<file path="config.mk">
export PLATFORM = asap7
export DESIGN_NAME = audiodac_fifo
export DESIGN_NICKNAME = d
export VERILOG_FILES = /design/src/rtl/audiodac_fifo.sv
export SDC_FILE = /design/constraint.sdc
export NUM_CORES = 1
export LEC_CHECK = 0
export BUFFER_PORTS_ARGS = -buffer_cell BUFx2_ASAP7_75t_R
export CORE_ASPECT_RATIO = 1.5
export CORE_MARGIN = 1.5
export CORE_UTILIZATION = 24
export CORNER = WC
export CTS_CLUSTER_DIAMETER = 40
export CTS_CLUSTER_SIZE = 40
export DETAILED_ROUTE_END_ITERATION = 12
export PLACE_DENSITY_LB_ADDON = 0.08
export SKIP_CTS_REPAIR_TIMING = 1
export SLEW_MARGIN = 0
export SYNTH_ARGS = -nofsm -noshare
export SYNTH_HDL_FRONTEND = slang
export SYNTH_SLANG_ARGS = --single-unit
</file>
<file path="constraint.sdc">
# times in ps, capacitances in fF
create_clock -name clk_i -period 640 [get_ports clk_i]
set_input_delay 0 -clock clk_i [delete_from_list [all_inputs] [get_ports clk_i]]
set_output_delay 0 -clock clk_i [all_outputs]
set_load 0.5 [all_outputs]
</file>
<file path="src/rtl/audiodac_fifo.sv">
// audiodac_fifo: 16b sample FIFO feeding the delta-sigma modulator; reports fill level, low-water and sticky under/overrun status
module audiodac_fifo #(
  parameter int DEPTH = 32,
  parameter int ADDR_W = 5,
  parameter int LOW_WATER = 8
) (
  input  logic              clk_i,
  input  logic              rst_n_i,
  input  logic [15:0]       wr_data_i,
  input  logic              wr_en_i,
  input  logic              rd_i,
  output logic [15:0]       data_o,
  output logic              full_o,
  output logic              empty_o,
  output logic [ADDR_W:0]   level_o,
  output logic              low_o,
  output logic              underrun_o,
  output logic              overrun_o,
  input  logic              clr_flags_i
);
  localparam logic [ADDR_W:0] LW = (ADDR_W+1)'(LOW_WATER);
  localparam logic [ADDR_W:0] ONE = (ADDR_W+1)'(1);
  localparam logic [ADDR_W:0] MSB = {1'b1, {ADDR_W{1'b0}}};
  logic [15:0] mem [DEPTH];
  logic [ADDR_W:0] wr_ptr, rd_ptr;
  logic do_push, do_pop;
  assign level_o = wr_ptr - rd_ptr;
  assign empty_o = wr_ptr == rd_ptr;
  assign full_o = (wr_ptr ^ rd_ptr) == MSB;
  assign low_o = level_o <= LW;
  assign do_pop = rd_i & ~empty_o;
  assign do_push = wr_en_i & (~full_o | do_pop);
  always_ff @(posedge clk_i)
    if (do_push) mem[wr_ptr[ADDR_W-1:0]] <= wr_data_i;
  always_ff @(posedge clk_i)
    if (!rst_n_i) begin
      wr_ptr <= '0;
      rd_ptr <= '0;
      data_o <= '0;
      underrun_o <= 1'b0;
      overrun_o <= 1'b0;
    end else begin
      wr_ptr <= do_push ? wr_ptr + ONE : wr_ptr;
      rd_ptr <= do_pop ? rd_ptr + ONE : rd_ptr;
      data_o <= do_pop ? mem[rd_ptr[ADDR_W-1:0]] : data_o;
      underrun_o <= (rd_i & empty_o) | (underrun_o & ~clr_flags_i);
      overrun_o <= (wr_en_i & full_o & ~rd_i) | (overrun_o & ~clr_flags_i);
    end
endmodule

</file>
* Word level (Yosys, flattened, before mapping)
Memories as Yosys holds them, arrays and structs flattened. A register that Yosys moved wholly into a read port is not among the register bits.
Index checks and enable logic that the tools add are counted.
** Word-level totals
- Bits in registers :: 14
- RAM bits :: 512
- Input port bits :: 21
- Word-level logic and storage cells :: 29
- Memories :: 1
** Operators by class
- Add/subtract/negate cells :: 3
- Magnitude comparators :: 1
- Equality and inequality tests :: 2
- Multiplexer cells :: 2
- Bitwise gates (word level) :: 15
- Reduce and logical (&&, ||, !) cells :: 1
** Memories
- mem :: words 32, bits a word 16, read ports 1, clocked after Yosys merged registers in 1, wr ports 1, line 24 : logic [15:0] mem [DEPTH];
** Operators with widths (count)
- $add A6 B1 Y6 const B :: 2
- $and A1 B1 Y1 :: 7
- $eq A6 B6 Y1 :: 1
- $eq A6 B6 Y1 const B :: 1
- $le A6 B4 Y1 const B :: 1
- $sub A6 B6 Y6 :: 1
- $xor A6 B6 Y6 :: 1
- $not A1 Y1 :: 4
- $or A1 B1 Y1 :: 3
- $mux W1 :: 2
- $logic_not A1 Y1 :: 1

* Depth between registers and ports, before layout
Gate-level depths: netlist (run 1).
- Depth in word-level cells :: 7
- Depth in mapped cells :: 11

* Worst setup path before layout (run 1)
Ideal clock, no wire load.
- Path kind :: register to register
- From :: register rd_ptr[1]
- To :: memory mem[28][15]
- Setup time :: 29.9 ps
- Arrival :: 469.1 ps
- Setup slack :: 141.0 ps
- Cell stages (with the launch flop) :: 11
- Path buffers :: 4
- Period minus slack after synthesis :: 499.0 ps
- Cells stage by stage :: DFFHQNx1 BUFx2 XNOR2x2 NAND2x2 OA31x2 BUFx12f BUFx12f AND4x2 BUFx3 NAND2x1 OAI21x1
** On the way
- Word-level cells in the longest chain between the ends :: 7
** RTL lines
- start: declaration :: line 25 : logic [ADDR_W:0] wr_ptr, rd_ptr;
- start signal: assignment :: line 44 : rd_ptr <= do_pop ? rd_ptr + ONE : rd_ptr;
- $xor A6 B6 Y6 or $eq A6 B6 Y1 (tied branches) :: line 29, 28
- $eq A6 B6 Y1 or $not A1 Y1 (tied branches) :: line 29, 31
- $not A1 Y1 or $and A1 B1 Y1 (tied branches) :: line 32, 31
- $or A1 B1 Y1 * :: line 32 : assign do_push = wr_en_i & (~full_o | do_pop);
- $and A1 B1 Y1 * :: line 32
- $mux W1 * :: line 34 : if (do_push) mem[wr_ptr[ADDR_W-1:0]] <= wr_data_i;
- $mux W1 (not written as such) * :: line 34
- end: declaration :: line 24
Mark *: on every way between the ends. The rest lies on a longest branch, timed or not.

* Final worst setup path (run 1)
- From :: register rd_ptr[0]
- To :: memory mem[29][15]
The elaborated chain is that of the path after synthesis.

==> flow_summary.rst, run 1 <==
.. list-table::
   :header-rows: 1

   * - Metric
     - Value
   * - I/O pins
     - 48
   * - Xor/xnor share of the synthesized area
     - 0.723%
   * - Share of cells above drive strength 1
     - 27.9%
   * - Via/cell ratio
     - 7.53
   * - Least-Margin Pin Slew
     - 297 ps
   * - Initial core utilization
     - 24.1%
   * - Cell type contributing the most total cell area after synthesis
     - DFFHQNx1_ASAP7_75t_R
   * - Global-route wire length before repair
     - 15.2 mm
   * - Setup Slack @ Placement
     - 57.1 ps
   * - Largest stage delay on the critical path
     - 140 ps
   * - Standby leakage power
     - 5030 nW
   * - Critical path startpoint category
     - flop
   * - Placed Instance Area
     - 381 um2
   * - Fin nets
     - 2869
   * - Slowest cell on the critical path
     - DFFHQNx3_ASAP7_75t_R
   * - Path type of the worst min-delay path
     - input port to flop
   * - Overall die width
     - 35.4 um
   * - Post-synthesis cell count
     - 2891
   * - Number of CTS-inserted buffers
     - 17
   * - Power Density
     - 4630 mW/mm2
   * - Vias
     - 24900
   * - Cell area after layout
     - 394 um2
   * - Std-Cell Core Area
     - 0.00156 mm2
   * - Total count of hold-check failures in the final report
     - 0
   * - Area fraction of the dominant cell type after synthesis
     - 41.9%
   * - Headroom to the max-slew limit
     - 7.22%
   * - Most used cell, CP
     - BUFx6f_ASAP7_75t_R
   * - Category of the critical setup timing path
     - flop to flop
   * - Critical path cell sequence
     - BUFx6f, XNOR2x2, NAND2x2, OA31x2, BUFx6f, AND3x1, BUFx5, NOR2x1, AO21x1
   * - Count of unique library cells instantiated by Yosys
     - 41
   * - Reg clk slew, reported paths
     - 36 ps
   * - Post-layout utilization of the core
     - 25.2%
   * - Sum of M4 wire segment lengths after detailed routing
     - 443 um
   * - Worst EP required
     - 747 ps
   * - Die Outline Area
     - 0.00182 mm2
   * - Post-route setup slack
     - 21.9 ps
   * - Routability Congestion
     - 0.547
   * - Synth async-reset ratio
     - 0%
   * - Post-Route Setup TNS
     - 0 ps
   * - Post-detailed-route count of antenna-violating nets
     - 0
   * - Vias in the first global route
     - 21600
   * - Top cells by area, synth
     - DFFHQNx1_ASAP7_75t_R, NAND2x1_ASAP7_75t_R, OA21x2_ASAP7_75t_R
   * - Complex-gate fraction of the synthesized area
     - 24.4%
   * - Initial drt markers
     - 471
   * - Setup repair after global routing missed its margin
     - false
   * - Final routed DRC violation total
     - 0
   * - Deepest clock path buffer count
     - 3
   * - Worst-skew pair later-pin latency
     - 118 ps
   * - Synthesized netlist net count
     - 2913
   * - Endpoint class of the critical path
     - flop
   * - Post-Route Skew
     - 14.5 ps
   * - Avg Synthesized Cell Area
     - 0.130 um2
   * - Basic-gate share of the synthesized area counting and, or, nand and nor cells
     - 24.2%
   * - Final worst-path cycle share
     - 96.6%
   * - Synth warnings
     - 1
   * - #FFs+latches synth
     - 542
   * - Detailed Place HPWL
     - 7.33 mm
   * - Post-synthesis adder-cell area fraction
     - 0.159%
   * - CTS Root Buffer Type
     - BUFx16f_ASAP7_75t_R
   * - Number of setup violations in the final report
     - 0
   * - Ranking of synthesized cells by instance count
     - NAND2x1_ASAP7_75t_R, DFFHQNx1_ASAP7_75t_R, OA21x2_ASAP7_75t_R, AO21x1_ASAP7_75t_R, INVx1_ASAP7_75t_R
   * - GRT Total Usage
     - 6.92%
   * - Antenna diode count
     - 0
   * - Most common cell in the synthesized netlist
     - NAND2x1_ASAP7_75t_R
   * - Peak Freq
     - 1.62 GHz
   * - M3 wire length
     - 5.75 mm
   * - Worst voltage drop across the vdd grid
     - 0.00212 V
   * - Count of TritonRoute iterations in the first routing pass
     - 4
   * - Run status
     - finished, final reports clean
   * - Main combinational cell family by area after synthesis
     - compound AO/OA/AOI/OAI gates
   * - Global route overflow
     - 0
   * - Total Power
     - 1.82 mW
   * - Predominant post-synthesis flop cell
     - DFFHQNx1_ASAP7_75t_R
   * - Pin count of the biggest net entering global routing
     - 87
   * - Total number of placement rows
     - 179
   * - Count of buffers from port buffering
     - 47
   * - Sink count of the clock tree
     - 542
   * - Final Max Tran Viols
     - 0
   * - Total length of routed wires
     - 11.1 mm
   * - Area growth from synthesis to final layout
     - 4.42%
   * - Post-route minimum period
     - 618 ps
   * - Number of max-capacitance violations reported
     - 0
   * - Mapped cell area
     - 377 um2
   * - H-tree levels
     - 1
   * - Sum of routed wire segments on M2
     - 4.83 mm
   * - CTS tree
     - built
   * - Die extent in y
     - 51.5 um
   * - Post-DR wirelength/cell
     - 3.37 um
   * - Seq/Total Area, Yosys
     - 41.9%
   * - Maximum net fanout on the critical path
     - 32
   * - Signal arrival time at the worst endpoint
     - 726 ps
   * - Filler instances
     - 6809
[kinds of logic (layout without fill, tap and decap cells)]
group | after synthesis | in the layout
AOI/OAI and AO/OA | 852 | 852
xor gates and xnor gates | 17 | 17
buffers and inverters | 469 | 436
DFF | 542 | 542
adders and majority gates | 4 | 4
and+or+nand+nor | 1007 | 1007
[cell type report]
cell class	count	area (um2)	area share (%)
multi-input cells	1880	187	47.4
flip-flops and latches	542	158	40.2
repair buffers	207	18.4	4.68
well taps	448	13.1	3.32
inverters	199	9.03	2.29
clock buffers	28	7.89	2.00
clock inverters	2	0.554	0.141
[metrics by stage]
stage                     instances  hold WS [ps]
final                          3306          4.38
after global routing           3306          2.79
after CTS                      3249         -83.6
after detailed placement       3219          54.1
after global placement         3219          53.9
after floorplan                2891          12.7
[registers in the layout (all words and copies together), names as in the netlist]
register,count
overrun_o,1
mem,512
data_o,16
rd_ptr,6
underrun_o,1
wr_ptr,6
[layer usage]
layer / vias up / track usage, % / part of all wire [%]
M7: - / 0 / 0
M6: 0 / 0 / 0
M5: 0 / 0.736 / 0.97
M4: 54 / 0.894 / 4.0
M3: 778 / 15.1 / 52
M2: 14600 / 16.5 / 43
M1: 9482 / - / -
[path summary, 6_finish.rpt]
path,from,endpoint,slack [ps],depth (start not counted)
min reg2reg,mem[27][13],mem[27][13],75,1
min,wr_data_i[10],mem[17][10],4,3
max reg2reg,rd_ptr[0],mem[29][15],22,9
max,rd_ptr[0],mem[29][15],22,9
[critical path, delay by kind of cell (launching register included)]
| kind | cells | cell delay [ps] |
|---|---|---|
| compound gates | 2 | 86 |
| xor+xnor | 1 | 49 |
| buf+inv | 3 | 168 |
| flops | 1 | 140 |
| simple gates | 3 | 124 |
[placed cells by master, fill, tap and decap left out, drive strengths merged, types with 9 or more instances in the layout]
cell,count
AND2,64
AND3,63
AND4,9
AO21,227
AO221,13
AO33,21
AOI22,10
AOI221,11
BUF,235
DFFHQN,542
INV,199
NAND2,623
NAND3,10
NOR2,161
OA21,243
OA211,167
OAI21,140
OR3,52
OR4,14
XNOR2,13
[where the power goes]
group | internal [mW] | switching (mW) | total [mW]
registers | 0.885 | 0.0424 | 0.929
logic | 0.192 | 0.219 | 0.415
clock network | 0.216 | 0.262 | 0.479
Note: power is estimated with default switching activity, not from simulation.
==> inputs of run 2 (changes only) <==
Settings changed: HOLD_SLACK_MARGIN set to 5.0.
==> flow_summary.rst, run 2 (same netlist as run 1, synthesis figures left out) <==
.. list-table::
   :header-rows: 1

   * - Metric
     - Value
   * - Share of cells above drive strength 1
     - 27.9% (unchanged)
   * - Initial core utilization
     - 24.1% (unchanged)
   * - Die extent in y
     - 51.5 um (unchanged)
   * - H-tree levels
     - 1 (unchanged)
   * - Sum of M4 wire segment lengths after detailed routing
     - 453 um (+2.3%)
   * - GRT Total Usage
     - 6.92% (unchanged)
   * - Area growth from synthesis to final layout
     - 4.42% (unchanged)
   * - Global-route wire length before repair
     - 15.2 mm (unchanged)
   * - Sum of routed wire segments on M2
     - 4.81 mm (-0.43%)
   * - Signal arrival time at the worst endpoint
     - 724 ps (-2 ps)
   * - Startpoint of the lowest-slack register-to-register path
     - rd_ptr[0]
   * - Pin count of the biggest net entering global routing
     - 87 (unchanged)
   * - Maximum net fanout on the critical path
     - 32 (unchanged)
   * - Power Density
     - 4630 mW/mm2 (about the same)
   * - Headroom to the max-slew limit
     - 5.69% (-1.5 points)
   * - Part of the total power dissipated in sequential elements
     - 51.0% (about the same)
   * - M3 wire length
     - 5.73 mm (-0.35%)
   * - Total count of hold-check failures in the final report
     - 0 (unchanged)
   * - Final cell count without fillers
     - 3306 (unchanged)
   * - Vias in the first global route
     - 21600 (unchanged)
   * - Internal Pwr Total
     - 1.29 mW (about the same)
   * - Number of CTS-inserted buffers
     - 17 (unchanged)
   * - Peak Freq
     - 1.62 GHz (+0.23%)
   * - Critical path startpoint category
     - flop
   * - Most used cell, CP
     - BUFx6f_ASAP7_75t_R
   * - Setup repair after global routing missed its margin
     - false
   * - CP Launch Point
     - rd_ptr[0]
   * - Endpoint class of the critical path
     - flop
   * - Via/cell ratio
     - 7.49 (-0.57%)
   * - Sink count of the clock tree
     - 542 (unchanged)
   * - Number of cells on the worst reg-to-reg path
     - 9 (unchanged)
   * - Combinational power share
     - 22.7% (about the same)
   * - Fin nets
     - 2869 (unchanged)
   * - Number of flip-flops under the largest register name
     - 512 (unchanged)
   * - Critical path cell sequence
     - BUFx6f, XNOR2x2, NAND2x2, OA31x2, BUFx6f, AND3x1, BUFx5, NOR2x1, AO21x1
   * - Post-Route Setup TNS
     - 0 ps (unchanged)
   * - Post-route setup slack
     - 23.3 ps (+1.43 ps)
   * - Clock share of power
     - 26.3% (about the same)
   * - Path type of the worst min-delay path
     - input port to flop
   * - Reg clk slew, reported paths
     - 34 ps (-2 ps)
   * - CTS tree
     - built
   * - Detailed Place HPWL
     - 7.33 mm (unchanged)
   * - Filler instances
     - 6809 (unchanged)
   * - Global route overflow
     - 0 (unchanged)
   * - Total number of placement rows
     - 179 (unchanged)
   * - Deepest clock path buffer count
     - 3 (unchanged)
   * - Worst EP required
     - 747 ps (about the same)
   * - Worst-skew pair later-pin latency
     - 119 ps (about the same)
   * - Run status
     - finished, final reports clean
   * - Initial drt markers
     - 526 (+12%)
   * - Slowest cell on the critical path
     - DFFHQNx3_ASAP7_75t_R
   * - Switching power
     - 524 uW (about the same)
   * - Final routed DRC violation total
     - 0 (unchanged)
   * - Hold path depth
     - 3 (unchanged)
   * - Cell type group with the largest total delay on the critical path
     - buffers and inverters
   * - Count of buffers from port buffering
     - 47 (unchanged)
   * - Post-Route Skew
     - 14.6 ps (+0.0603 ps)
   * - Standby leakage power
     - 5030 nW (unchanged)
   * - Antenna diode count
     - 0 (unchanged)
   * - Post-route minimum period
     - 617 ps (-1.43 ps)
   * - Largest stage delay on the critical path
     - 140 ps (about the same)
   * - Terminus of the critical flop-to-flop path
     - mem[29][15]
   * - Post-detailed-route count of antenna-violating nets
     - 0 (unchanged)
   * - Buf+Inv Stages, Crit Path
     - 3 (unchanged)
   * - Least-Margin Pin Slew
     - 302 ps (+4.90 ps)
   * - Number of setup violations in the final report
     - 0 (unchanged)
   * - Setup Slack @ Placement
     - 57.1 ps (unchanged)
   * - Category of the critical setup timing path
     - flop to flop
   * - Count of TritonRoute iterations in the first routing pass
     - 6 (+2)
   * - Fraction of power spent switching nets
     - 28.7% (about the same)
   * - Most common cell after layout, fill and taps aside
     - NAND2x1_ASAP7_75t_R
   * - Final Max Tran Viols
     - 0 (unchanged)
   * - Worst voltage drop across the vdd grid
     - 0.00212 V (+0.19%)
   * - Total length of routed wires
     - 11.1 mm (about the same)
   * - Vias
     - 24800 (-0.57%)
   * - Total Power
     - 1.82 mW (about the same)
   * - Std-Cell Core Area
     - 0.00156 mm2 (unchanged)
   * - Startpoint of the lowest-slack hold path
     - wr_data_i[14]
   * - Final worst-path cycle share
     - 96.4% (-0.22 points)
   * - Worst setup slack for register-to-register paths
     - 23 ps (about the same)
   * - CTS Root Buffer Type
     - BUFx16f_ASAP7_75t_R
   * - I/O pins
     - 48 (unchanged)
   * - Post-DR wirelength/cell
     - 3.37 um (about the same)
   * - Post-layout utilization of the core
     - 25.2% (unchanged)
   * - WHS Endpoint
     - mem[1][14]
   * - Routability Congestion
     - 0.547 (unchanged)
   * - Overall die width
     - 35.4 um (unchanged)
   * - Number of max-capacitance violations reported
     - 0 (unchanged)
   * - Die Outline Area
     - 0.00182 mm2 (unchanged)
   * - Commonest cells after routing, fill and taps aside
     - NAND2x1_ASAP7_75t_R, DFFHQNx1_ASAP7_75t_R, OA21x2_ASAP7_75t_R
   * - # placed instances
     - 3219 (unchanged)
[run 2: layout make-up]
| cell class | instances | area [um2] | share of cell area (%) |
|---|---|---|---|
| multi-input combinational | 1880 | 187 | 47.4 |
| sequential | 542 | 158 | 40.2 |
| timing repair buffer | 207 | 18.4 | 4.68 |
| tap | 448 | 13.1 | 3.32 |
| inverter | 199 | 9.03 | 2.29 |
| clock buffer | 28 | 7.89 | 2.00 |
| clock inverter | 2 | 0.554 | 0.141 |
[run 2: stage by stage]
| stage | area [um2] | hold slack, ps |
|---|---|---|
| after floorplan | 377 | 12.7 |
| after global placement | 381 | 53.9 |
| after CTS | 389 | -83.6 |
| final | 394 | 3.30 |
| after detailed placement | 381 | 54.1 |
| after global routing | 394 | 4.72 |
[run 2: worst max path at each step]
| stage | cells after the start | end |
|---|---|---|
| floorplan | 10 | mem[28][15] |
| global placement | 7 | data_o[14] |
| detailed placement | 7 | data_o[11] |
| CTS | 7 | low_o |
| global route | 8 | low_o |
| finish | 9 | mem[29][15] |
[run 2: tightest hold or removal path: cells and delay by family]
family / cells / cell delay [ps]
AOI/OAI and AO/OA: 1 / 52
buffers and inverters: 2 / 78
[run 2: routing by layer]
layer  up-vias  global-route usage [%]  share of wire [%]
M1        9482                       -                  -
M2       14500                    16.5                 43
M3         780                    15.1                 51
M4          52                   0.894                4.1
M5           0                   0.736                1.2
M6           0                       0                  0
M7           -                       0                  0
[run 2: power by group through the flow]
stage / Clock [mW] / Sequential, mW / Combinational [mW]
5_1_grt: 0.510 / 0.932 / 0.441
2_1_floorplan: 0 / 0.955 / 0.331
3_5_place_dp: 0 / 0.962 / 0.414
6_report: 0.479 / 0.929 / 0.414
4_1_cts: 0.491 / 0.931 / 0.415
3_3_place_gp: 0 / 0.962 / 0.414
==> inputs of run 3 (changes only) <==
Settings changed: CORE_UTILIZATION 24 to 55.
==> flow_summary.rst, run 3 (same netlist as run 1, synthesis figures left out) <==
.. list-table::
   :header-rows: 1

   * - Metric
     - Value
   * - Initial core utilization
     - 55.5% (+31 points)
   * - Terminus of the critical flop-to-flop path
     - data_o[2]
   * - Total length of routed wires
     - 8.52 mm (-23%)
   * - Post-route setup slack
     - 19.9 ps (-3.41 ps)
   * - Final cell count without fillers
     - 3080 (-6.8%)
   * - Sum of routed wire segments on M2
     - 3.10 mm (-36%)
   * - Die Outline Area
     - 855 um2 (-53%)
   * - Fin nets
     - 2862 (-0.24%)
   * - Std-Cell Core Area
     - 680 um2 (-57%)
   * - Number of flip-flops under the largest register name
     - 512 (unchanged)
   * - Power Density
     - 4430 mW/mm2 (-4.3%)
   * - Detailed Place HPWL
     - 5.60 mm (-24%)
   * - Via/cell ratio
     - 8.01 (+7.0%)
   * - Post-detailed-route count of antenna-violating nets
     - 0 (unchanged)
   * - Total Power
     - 1.70 mW (-6.7%)
   * - Count of TritonRoute iterations in the first routing pass
     - 4 (-2)
   * - Signal arrival time at the worst endpoint
     - 620 ps (-104 ps)
   * - WHS Endpoint
     - mem[22][10]
   * - Number of max-capacitance violations reported
     - 0 (unchanged)
   * - Startpoint of the lowest-slack hold path
     - wr_data_i[10]
   * - Total count of hold-check failures in the final report
     - 0 (unchanged)
   * - Final routed DRC violation total
     - 0 (unchanged)
   * - Antenna diode count
     - 0 (unchanged)
   * - Pin count of the biggest net entering global routing
     - 69 (-21%)
   * - Category of the critical setup timing path
     - flop to output port
   * - Switching power
     - 483 uW (-7.9%)
   * - Worst voltage drop across the vdd grid
     - 0.00345 V (+62%)
   * - Reg clk slew, reported paths
     - 54 ps (+19 ps)
   * - Fraction of power spent switching nets
     - 28.4% (-0.37 points)
   * - Post-route minimum period
     - 620 ps (+3.41 ps)
   * - Final worst-path cycle share
     - 96.9% (+0.53 points)
   * - # placed instances
     - 3008 (-6.6%)
   * - I/O pins
     - 48 (unchanged)
   * - Most common cell after layout, fill and taps aside
     - NAND2x1_ASAP7_75t_R
   * - Count of buffers from port buffering
     - 47 (unchanged)
   * - Peak Freq
     - 1.61 GHz (-0.55%)
   * - Headroom to the max-slew limit
     - 20.7% (+15 points)
   * - Least-Margin Pin Slew
     - 254 ps (-48.0 ps)
   * - Routability Congestion
     - 0.603 (+10%)
   * - Filler instances
     - 3555 (-48%)
   * - Die extent in y
     - 35.1 um (-32%)
   * - Hold Worst Slack
     - 5.33 ps (+2.04 ps)
   * - Clock share of power
     - 22.5% (-3.8 points)
   * - M3 wire length
     - 4.59 mm (-20%)
   * - Endpoint class of the critical path
     - output port
   * - Vias
     - 24700 (-0.33%)
   * - CTS Root Buffer Type
     - BUFx8_ASAP7_75t_R
   * - Combinational power share
     - 22.9% (+0.2 points)
   * - Sink count of the clock tree
     - 542 (unchanged)
   * - Deepest clock path buffer count
     - 3 (unchanged)
   * - Hold path depth
     - 3 (unchanged)
   * - Sum of M4 wire segment lengths after detailed routing
     - 684 um (+51%)
   * - Post-Route Skew
     - 20.9 ps (+6.26 ps)
   * - CTS tree
     - built
   * - Startpoint of the lowest-slack register-to-register path
     - rd_ptr[0]
   * - GRT Total Usage
     - 11.5% (+4.6 points)
   * - Critical path startpoint category
     - flop
   * - Number of setup violations in the final report
     - 0 (unchanged)
   * - Initial drt markers
     - 516 (-1.9%)
   * - Maximum net fanout on the critical path
     - 38 (+19%)
   * - Area growth from synthesis to final layout
     - 1.90%
   * - Global route overflow
     - 0 (unchanged)
   * - Run status
     - finished, final reports clean
   * - Standby leakage power
     - 4970 nW (-1.2%)
   * - Number of CTS-inserted buffers
     - 17 (unchanged)
   * - Vias in the first global route
     - 21700 (+0.34%)
   * - Final Max Tran Viols
     - 0 (unchanged)
   * - Total number of placement rows
     - 118 (-34%)
   * - Worst EP required
     - 640 ps (-107 ps)
   * - Internal Pwr Total
     - 1.21 mW (-6.2%)
   * - Post-DR wirelength/cell
     - 2.77 um (-18%)
   * - Global-route wire length before repair
     - 12.5 mm (-17%)
   * - Overall die width
     - 24.4 um (-31%)
   * - Worst setup slack for register-to-register paths
     - 23 ps (about the same)
   * - Worst-skew pair later-pin latency
     - 138 ps (+20 ps)
   * - Number of cells on the worst reg-to-reg path
     - 8 (-1)
   * - Setup Slack @ Placement
     - 56.1 ps (-1.01 ps)
   * - H-tree levels
     - 1 (unchanged)
   * - Part of the total power dissipated in sequential elements
     - 54.6% (+3.6 points)
   * - Commonest cells after routing, fill and taps aside
     - NAND2x1_ASAP7_75t_R, DFFHQNx1_ASAP7_75t_R, OA21x2_ASAP7_75t_R
   * - Path type of the worst min-delay path
     - input port to flop
   * - Share of cells above drive strength 1
     - 27.6% (-0.35 points)
## run 3: changes by cell type in the layout (fill, tap and decap cells not counted), sizes merged
cell and change:
BUF -13, INV -1
## run 3: per-layer routing
layer,global-route usage (%),vias up,share of wire [%]
M5,1.43,2,1.7
M7,0,-,0
M2,26.2,13900,36
M6,0,2,0
M4,1.37,101,8.0
M3,26.4,1230,54
M1,-,9461,-
## run 3: worst max path at each step
stage,from,end,slack (ps),depth (start not counted)
2_1_floorplan,rd_ptr[1],mem[28][15],141,10
3_3_place_gp,rd_ptr[0],data_o[2],52,8
3_5_place_dp,rd_ptr[0],data_o[2],56,8
4_1_cts,rd_ptr[1],low_o,-43,9
5_1_grt,rd_ptr[3],low_o,-0.09,7
6_report,rd_ptr[3],low_o,20,7
## run 3: stage by stage
stage | utilization [%] | cell area [um2] | TNS [ps]
global placement | 55.1 | 374 | 0
global route | 56.5 | 384 | -0.0936
floorplan | - | 377 | 0
finish | 56.5 | 384 | 0
detailed placement | 55.1 | 374 | 0
CTS | 55.9 | 380 | -80.0
## run 3: worst max-delay path, cell delays in order (launching register included)
cell,delay (ps)
DFFHQNx2_ASAP7_75t_R,107
BUFx5_ASAP7_75t_R,82
INVx3_ASAP7_75t_R,61
BUFx3_ASAP7_75t_R,70
MAJx2_ASAP7_75t_R,54
XNOR2x2_ASAP7_75t_R,57
AOI211x1_ASAP7_75t_R,21
BUFx2_ASAP7_75t_R,30
## run 3: power by group through the flow
stage / Sequential, mW / Clock [mW] / Combinational (mW)
finish: 0.929 / 0.382 / 0.390
global route: 0.932 / 0.403 / 0.407
CTS: 0.930 / 0.384 / 0.385
detailed placement: 0.961 / 0 / 0.384
global placement: 0.960 / 0 / 0.382
floorplan: 0.955 / 0 / 0.331
## run 3: cell type report
class	count	area, um2	share of cell area, %
timing repair buffer	200	17.7	4.62
sequential	542	158	41.2
inverter	199	9.03	2.35
clock buffer	22	5.38	1.40
clock inverter	1	0.408	0.106
multi-input combinational	1880	187	48.6
tap	236	6.88	1.79
